$ cat src/rtl/led_cmd_uart_rx.sv
// led_cmd_uart_rx: 8N1 UART receiver that decodes HEADER/index/value frames into LED brightness writes
module led_cmd_uart_rx #(
    parameter int         CLK_FREQ     = 25_000_000,
    parameter int         BAUD         = 115_200,
    parameter logic [7:0] HEADER       = 8'hA5,
    parameter int         TIMEOUT_BITS = 40
) (
    input  logic       clk,
    input  logic       rst_n,
    input  logic       rx,
    output logic       wr_en,
    output logic [2:0] wr_index,
    output logic [7:0] wr_value,
    output logic       frame_err,
    output logic       cmd_err,
    output logic       busy
);
    localparam int CPB     = CLK_FREQ / BAUD;
    localparam int CW      = $clog2(CPB);
    localparam int TO_CLKS = TIMEOUT_BITS * CPB;
    localparam int GW      = $clog2(TO_CLKS + 1);
    localparam logic [CW-1:0] HALF_LAST = CW'(CPB / 2 - 1);
    localparam logic [CW-1:0] FULL_LAST = CW'(CPB - 1);
    localparam logic [GW-1:0] GAP_LAST  = GW'(TO_CLKS - 1);

    typedef enum logic [2:0] {IDLE, START, DATA, STOP, BRK} rx_state_t;
    typedef enum logic [1:0] {WAIT_HDR, WAIT_IDX, WAIT_VAL} p_state_t;

    logic [1:0]    sync_q;
    logic          rxs;
    rx_state_t     rx_state, rx_next;
    logic [CW-1:0] clk_cnt, clk_cnt_d;
    logic [2:0]    bit_cnt, bit_cnt_d;
    logic [7:0]    shreg, shreg_d;
    logic          byte_valid, stop_err, bv_q;
    p_state_t      p_state, p_next;
    logic [GW-1:0] gap, gap_d;
    logic [2:0]    idx, idx_d, wr_index_d;
    logic [7:0]    wr_value_d;
    logic          wr_en_d, cmd_err_d, timeout;

    assign rxs  = sync_q[1];
    assign busy = p_state != WAIT_HDR;

    always_ff @(posedge clk or negedge rst_n) begin
        if (!rst_n) begin
            sync_q    <= 2'b11;
            rx_state  <= IDLE;
            clk_cnt   <= '0;
            bit_cnt   <= '0;
            shreg     <= '0;
            bv_q      <= 1'b0;
            frame_err <= 1'b0;
        end else begin
            sync_q    <= {sync_q[0], rx};
            rx_state  <= rx_next;
            clk_cnt   <= clk_cnt_d;
            bit_cnt   <= bit_cnt_d;
            shreg     <= shreg_d;
            bv_q      <= byte_valid;
            frame_err <= stop_err;
        end
    end

    always_comb begin
        rx_next    = rx_state;
        clk_cnt_d  = clk_cnt + 1'b1;
        bit_cnt_d  = bit_cnt;
        shreg_d    = shreg;
        byte_valid = 1'b0;
        stop_err   = 1'b0;
        case (rx_state)
            IDLE: begin
                clk_cnt_d = '0;
                bit_cnt_d = '0;
                rx_next   = rxs ? IDLE : START;
            end
            START: if (clk_cnt == HALF_LAST) begin
                clk_cnt_d = '0;
                rx_next   = rxs ? IDLE : DATA;
            end
            DATA: if (clk_cnt == FULL_LAST) begin
                clk_cnt_d = '0;
                shreg_d   = {rxs, shreg[7:1]};
                bit_cnt_d = bit_cnt + 1'b1;
                rx_next   = (bit_cnt == 3'd7) ? STOP : DATA;
            end
            STOP: if (clk_cnt == FULL_LAST) begin
                clk_cnt_d  = '0;
                byte_valid = rxs;
                stop_err   = !rxs;
                rx_next    = rxs ? IDLE : BRK;
            end
            BRK: begin
                // a held-low line must return high before another start bit is accepted
                clk_cnt_d = '0;
                rx_next   = rxs ? IDLE : BRK;
            end
            default: rx_next = IDLE;
        endcase
    end

    assign timeout = busy && rx_state == IDLE && gap == GAP_LAST;

    always_comb begin
        p_next     = p_state;
        idx_d      = idx;
        wr_en_d    = 1'b0;
        cmd_err_d  = 1'b0;
        wr_index_d = wr_index;
        wr_value_d = wr_value;
        if (stop_err) p_next = WAIT_HDR;
        else if (bv_q) begin
            case (p_state)
                WAIT_HDR: p_next = (shreg == HEADER) ? WAIT_IDX : WAIT_HDR;
                WAIT_IDX: begin
                    idx_d     = shreg[2:0];
                    cmd_err_d = shreg > 8'd7;
                    p_next    = (shreg > 8'd7) ? WAIT_HDR : WAIT_VAL;
                end
                WAIT_VAL: begin
                    wr_en_d    = 1'b1;
                    wr_index_d = idx;
                    wr_value_d = shreg;
                    p_next     = WAIT_HDR;
                end
                default: p_next = WAIT_HDR;
            endcase
        end else if (timeout) begin
            cmd_err_d = 1'b1;
            p_next    = WAIT_HDR;
        end
        gap_d = (p_next == WAIT_HDR || bv_q) ? '0 : gap + GW'(rx_state == IDLE);
    end

    always_ff @(posedge clk or negedge rst_n) begin
        if (!rst_n) begin
            p_state  <= WAIT_HDR;
            gap      <= '0;
            idx      <= '0;
            wr_en    <= 1'b0;
            wr_index <= '0;
            wr_value <= '0;
            cmd_err  <= 1'b0;
        end else begin
            p_state  <= p_next;
            gap      <= gap_d;
            idx      <= idx_d;
            wr_en    <= wr_en_d;
            wr_index <= wr_index_d;
            wr_value <= wr_value_d;
            cmd_err  <= cmd_err_d;
        end
    end
endmodule

$ cat config.mk
export PLATFORM = ihp-sg13g2
export DESIGN_NAME = led_cmd_uart_rx
export DESIGN_NICKNAME = d
export VERILOG_FILES = /design/src/rtl/led_cmd_uart_rx.sv
export SDC_FILE = /design/constraint.sdc
export NUM_CORES = 1
export LEC_CHECK = 0
export BUFFER_PORTS_ARGS = -buffer_cell sg13g2_buf_2
export CAP_MARGIN = 20
export CORE_MARGIN = 20
export CORE_UTILIZATION = 45
export CTS_CLUSTER_SIZE = 8
export DETAILED_ROUTE_END_ITERATION = 10
export GPL_ROUTABILITY_DRIVEN = 0
export SYNTH_ARGS = -nofsm -noshare
export SYNTH_HDL_FRONTEND = slang
export SYNTH_SLANG_ARGS = --single-unit
export TNS_END_PERCENT = 20
$ cat constraint.sdc
create_clock -name clk -period 1.6 [get_ports clk]
set_input_delay 0.4 -clock clk [delete_from_list [all_inputs] [get_ports clk]]
set_output_delay 0.4 -clock clk [all_outputs]
set_load 0.005 [all_outputs]
==> results.json, run 1 <==
{
  "pwr-share-comb": 0.079,
  "fin_worst_skew_ns": 0.00407,
  "drv_fanout": 1,
  "post_synth.cell_area_avg_sq_um": 20.4,
  "clock_sinks": 58,
  "cp.arrival_ns": 1.63,
  "die_w_um": 144,
  "power_density_mw_per_mm2": 650,
  "period_share": 0.899,
  "relSlewSlack": 0.799,
  "layout_commonest_cell": "dfrbpq_1",
  "routed_wl_um": 6770,
  "place_hpwl_um": 5000,
  "yosys_register_bits": 58,
  "core_area_sq_mm": 0.0101,
  "grt_max_degree": 17,
  "p_switching_uw": 614,
  "clockPowerShare": 0.325,
  "maxCapViolCount": 0,
  "num_antenna_cells": 0,
  "finalSetupTns_ns": 0,
  "dp_cells": 274,
  "finalSetupViolations": 0,
  "min_period_ns": 1.44,
  "power_leakage_uw": 0.317,
  "worst-r2r-cell-count": 8,
  "worstSetupEndpointType": "flop",
  "cts-root-buf": "buf_4",
  "worstHoldStart": "rx",
  "p_int_uw": 3000,
  "pwr-share-seq": 0.596,
  "cts_hold_buf": 0,
  "vias_per_cell": 6.08,
  "dr.first_iter.drc_count": 69,
  "cts_inserted_buffers": 17,
  "area_growth_pct": 15.2,
  "drive_gt1_frac": 0.131,
  "peakVddDrop_mv": 4.36,
  "critical_path.startpoint": "rx_state[1]",
  "ys_seq_area_frac": 0.589,
  "num_vias": 1805,
  "ant_nets": 0,
  "instances_no_fill": 297,
  "ys_types": 29,
  "overflow": 0,
  "die_h_um": 144,
  "crit_type": "flop to flop",
  "clock_latency_ns": 0.33,
  "mostFrequentLayoutCells": "dfrbpq_1 (58), nor3_1 (27), mux2_1 (24), buf_1 (24), buf_2 (19)",
  "fin_nets": 296,
  "worstPathMaxFanout": 8,
  "status": "finished with violations",
  "utilization": 0.548,
  "synth_warnings": 1,
  "cts_tree": "done",
  "cp-start-kind": "flop",
  "switching_share": 0.170,
  "clock_path_buffers": 2,
  "critPathRequiredTime_ns": 1.79,
  "antenna_found_initial": 0,
  "fill_cells": 546,
  "grt_first_pass_wirelength_um": 11200,
  "min_path_cells": 2,
  "syn-num-nets": 240,
  "synthesis.area_sq_mm": 0.00482,
  "r2r-end": "gap[11]",
  "cts-resized-gates": 0,
  "worstReg2RegStart": "rx_state[1]",
  "io_buffers": 17,
  "hp-class": "input port to flop",
  "rows": 26,
  "nWellTaps": 0,
  "htreeDepth": 4,
  "final_max_slew_viol_count": 0,
  "cts_setup_buffers": 0,
  "max_freq_mhz": 695,
  "hold_viol": 0,
  "crit_path_end": "gap[11]",
  "grt_pass1_vias": 1905,
  "netlist_instances": 237,
  "start_util": 0.476,
  "violations": "fanout limit",
  "grt.total_usage": 0.0500,
  "clk_pin_slew_ns": 0.03,
  "dr.pass1.iters": 4,
  "die_area_sq_mm": 0.0206,
  "wire_per_inst_um": 22.8,
  "io_pins": 18,
  "reg2reg_slack_ns": 0.16,
  "rsz0062_at_grt": "false",
  "tightest_slew_ns": 0.504,
  "drc_errors": 0
}
==> cells in the mapped netlist <==
master | n | share of area
a21o_1 | 6 | 0.016
a21oi_1 | 9 | 0.017
a221oi_1 | 1 | 0.0030
a22oi_1 | 1 | 0.0022
and2_1 | 3 | 0.0056
and3_1 | 3 | 0.0079
and4_1 | 5 | 0.015
buf_1 | 5 | 0.0075
buf_2 | 1 | 0.0019
buf_4 | 1 | 0.0030
buf_8 | 1 | 0.0049
dfrbpq_1 | 58 | 0.59
inv_1 | 8 | 0.0090
mux2_1 | 24 | 0.090
nand2_1 | 10 | 0.015
nand2b_1 | 4 | 0.0075
nand3_1 | 9 | 0.017
nand3b_1 | 1 | 0.0026
nand4_1 | 7 | 0.016
nor2_1 | 15 | 0.023
nor2b_1 | 8 | 0.015
nor3_1 | 27 | 0.051
nor3_2 | 1 | 0.0034
nor4_1 | 3 | 0.0068
o21ai_1 | 3 | 0.0056
or2_1 | 2 | 0.0038
or3_1 | 3 | 0.0079
xnor2_1 | 8 | 0.024
xor2_1 | 10 | 0.030
==> critical path, cell delays in order (launching register included) <==
cell and delay (ns):
dfrbpq_1 0.18, buf_1 0.13, nor3_2 0.13, buf_1 0.16, and4_1 0.19, buf_2 0.13, nand4_1 0.17, xor2_1 0.13
nor3_1 0.09
==> state kept, by name (all words and copies together), names as in the netlist <==
| name | cells |
|---|---|
| wr_index | 3 |
| idx | 3 |
| clk_cnt | 8 |
| wr_value | 8 |
| shreg | 8 |
| gap | 14 |
| bv_q | 1 |
| sync_q | 2 |
| wr_en | 1 |
| frame_err | 1 |
| rx_state | 3 |
| bit_cnt | 3 |
| p_state | 2 |
| cmd_err | 1 |
==> power groups by stage <==
stage               clock network [uW]  registers (uW)  logic [uW]
floorplan                            0            2180         187
global placement                     0            2170         279
detailed placement                   0            2170         284
CTS                               1200            2150         286
global route                      1260            2160         316
finish                            1170            2150         284
==> metal layers <==
layer   track usage  wire length [um]
Metal2        0.129              3740
Metal4            0                76
Metal5            0                 0
Metal3       0.0769              2950
==> metrics by stage <==
stage               worst slack (ns)  total power (uW)  cell area (sq um)  hold WS (ns)
CTS                            0.106              3640               5560         0.163
global placement               0.178              2450               5130         0.184
global route                  0.0443              3740               5560         0.153
floorplan                      0.226              2360               4820         0.184
finish                         0.162              3610               5560         0.174
detailed placement             0.113              2460               5130         0.185
==> area by class of cell <==
class	instances	area [sq um]	area share
sequential	58	2840	0.511
multi-input combinational	163	1860	0.334
clock buffer	17	392	0.0705
timing repair buffer	45	394	0.0708
inverter	8	43.5	0.00783
clock inverter	6	32.7	0.00587
==> how the worst min path moves through the flow <==
stage / slack (ns) / endpoint
after CTS: 0.16 / sync_q[0]
after detailed placement: 0.18 / sync_q[1]
after global placement: 0.18 / sync_q[1]
final: 0.17 / sync_q[0]
after floorplan: 0.18 / sync_q[1]
after global routing: 0.15 / sync_q[0]
==> cell families (layout without fill, tap and decap cells) <==
family	Yosys count	count (layout)	synth area share
AND/OR/NAND/NOR	101	101	0.197
flip-flops	58	58	0.589
XOR/XNOR	18	18	0.0542
buffers and inverters	16	76	0.0263
multiplexers	24	24	0.0903
AO/OA/AOI/OAI	20	20	0.0436
Note: power is estimated with default switching activity, not from simulation.
==> run 2: changes to the inputs <==
--- a/config.mk
+++ b/config.mk
@@ -5,13 +5,16 @@
 export SDC_FILE = /design/constraint.sdc
 export NUM_CORES = 1
 export LEC_CHECK = 0
-export BUFFER_PORTS_ARGS = -buffer_cell sg13g2_buf_2
 export CAP_MARGIN = 20
+export CELL_PAD_IN_SITES_DETAIL_PLACEMENT = 1
+export CELL_PAD_IN_SITES_GLOBAL_PLACEMENT = 2
 export CORE_MARGIN = 20
-export CORE_UTILIZATION = 45
+export CORE_UTILIZATION = 44
 export CTS_CLUSTER_SIZE = 8
 export DETAILED_ROUTE_END_ITERATION = 10
+export DONT_BUFFER_PORTS = 1
 export GPL_ROUTABILITY_DRIVEN = 0
+export PLACE_DENSITY_LB_ADDON = 0.1
 export SYNTH_ARGS = -nofsm -noshare
 export SYNTH_HDL_FRONTEND = slang
 export SYNTH_SLANG_ARGS = --single-unit
==> constraint.sdc (replaced) <==
create_clock -name clk -period 1.51 [get_ports clk]
set_input_delay 0.3775 -clock clk [delete_from_list [all_inputs] [get_ports clk]]
set_output_delay 0.3775 -clock clk [all_outputs]
set_load 0.005 [all_outputs]
==> results.json, run 2 (synthesized netlist as in run 1, its figures left out) <==
{
  "drc_errors": 0,
  "rows": 26,
  "power_density_mw_per_mm2": 718,
  "dr.first_iter.drc_count": 88,
  "num_vias": 1790,
  "crit_path_end": "gap[6]",
  "switching_share": 0.170,
  "fill_cells": 631,
  "fin_nets": 269,
  "hp-class": "input port to flop",
  "cts-root-buf": "buf_4",
  "io_buffers": 0,
  "num_antenna_cells": 0,
  "hold_viol": 0,
  "nWellTaps": 0,
  "clk_pin_slew_ns": 0.03,
  "overflow": 0,
  "relSlewSlack": 0.897,
  "clockPowerShare": 0.331,
  "grt_first_pass_wirelength_um": 12500,
  "p_int_uw": 3160,
  "finalSetupTns_ns": 0,
  "critPathRequiredTime_ns": 1.72,
  "routed_wl_um": 7830,
  "status": "finished with violations",
  "period_share": 0.932,
  "drv_fanout": 1,
  "worstSetupEndpointType": "flop",
  "htreeDepth": 4,
  "power_leakage_uw": 0.313,
  "worstPathMaxFanout": 5,
  "min_period_ns": 1.41,
  "grt_pass1_vias": 1913,
  "worstReg2RegStart": "gap[5]",
  "critical_path.startpoint": "gap[5]",
  "clock_latency_ns": 0.33,
  "placed_area_sq_mm": 0.00485,
  "ant_nets": 0,
  "drive_gt1_frac": 0.0926,
  "violations": "fanout limit",
  "worst-r2r-cell-count": 7,
  "layout_commonest_cell": "dfrbpq_1",
  "final_max_slew_viol_count": 0,
  "die_w_um": 145,
  "final_area_sq_mm": 0.00531,
  "peakVddDrop_mv": 5.18,
  "p_switching_uw": 648,
  "grt_max_degree": 59,
  "start_util": 0.471,
  "clock_sinks": 58,
  "cts_inserted_buffers": 17,
  "die_area_sq_mm": 0.0209,
  "area_growth_pct": 10.0,
  "reg2reg_slack_ns": 0.10,
  "fin_worst_skew_ns": 0.00616,
  "die_h_um": 145,
  "dp_slack_ns": -0.0125,
  "wire_per_inst_um": 29.0,
  "pwr-share-seq": 0.606,
  "cp-start-kind": "flop",
  "finalSetupViolations": 0,
  "pwr-share-comb": 0.063,
  "mostFrequentLayoutCells": "dfrbpq_1 (58), nor3_1 (27), mux2_1 (24)",
  "antenna_found_initial": 0,
  "cp.arrival_ns": 1.61,
  "largest_reg_flops": 14,
  "core_area_sq_mm": 0.0102,
  "maxCapViolCount": 0,
  "dr.pass1.iters": 4,
  "rsz0062_at_grt": "false",
  "fin_ws_ns": 0.102,
  "clock_path_buffers": 2,
  "crit_type": "flop to flop",
  "r2r-end": "gap[6]",
  "vias_per_cell": 6.63,
  "max_freq_mhz": 710,
  "grt.total_usage": 0.0540,
  "io_pins": 18,
  "cts_tree": "done",
  "largest_register": "gap",
  "place_hpwl_um": 5410,
  "tightest_slew_ns": 0.258
}
-- run 2: cell types whose count changed in the layout (fill, tap and decap cells not counted) --
cell and delta:
and4_1 -2, and4_2 +2, buf_1 -11, buf_2 -14, buf_8 -2
-- run 2: what timing repair did --
item,in CTS,in global routing
pin swaps,1,4
setup buffers,1,2
setup endpoints to repair,6,16
gates resized for setup,0,4
hold buffers,0,0
-- run 2: through the flow --
step | total power [uW] | instances | utilization | hold WS (ns)
after floorplan | 2510 | 237 | - | 0.184
after global placement | 2550 | 244 | 0.474 | 0.184
after detailed placement | 2570 | 244 | 0.474 | 0.185
after CTS | 3840 | 268 | 0.516 | 0.0758
after global routing | 3950 | 270 | 0.519 | 0.0584
final | 3810 | 270 | 0.519 | 0.0895
-- run 2: layer usage --
layer / track usage / vias to the layer above / wire (um)
Metal1: - / 944 / -
Metal2: 0.142 / 837 / 4430
Metal3: 0.0810 / 9 / 3340
Metal4: 0 / 0 / 61
Metal5: 0 / - / 0
-- run 2: final cells by class --
| cell class | instances | area (sq um) | area share |
|---|---|---|---|
| multi-input cells | 163 | 1860 | 0.350 |
| flip-flops and latches | 58 | 2840 | 0.535 |
| clock buffers | 17 | 392 | 0.0738 |
| inverters | 8 | 43.5 | 0.00820 |
| repair buffers | 18 | 140 | 0.0263 |
| clock inverters | 6 | 32.7 | 0.00615 |
-- run 2: worst min-delay path by stage --
stage / depth (start not counted) / end / slack (ns) / from
final: 1 / sync_q[0] / 0.09 / rx
after global placement: 0 / sync_q[1] / 0.18 / sync_q[0]
after global routing: 1 / sync_q[0] / 0.06 / rx
after detailed placement: 0 / sync_q[1] / 0.18 / sync_q[0]
after CTS: 1 / sync_q[0] / 0.08 / rx
after floorplan: 0 / sync_q[1] / 0.18 / sync_q[0]
-- run 2: critical path, stage by stage, from the launching register on --
cell and delay [ns]:
dfrbpq_1 0.23, and4_2 0.23, nand4_1 0.15, or3_1 0.21
a221oi_1 0.17, buf_2 0.13, buf_1 0.11, nor3_1 0.06
-- run 2: power groups by stage --
stage / logic [uW] / registers [uW] / clock network, uW
global route: 275 / 2320 / 1360
detailed placement: 238 / 2330 / 0
CTS: 243 / 2310 / 1290
global placement: 228 / 2330 / 0
floorplan: 199 / 2310 / 0
finish: 241 / 2310 / 1260
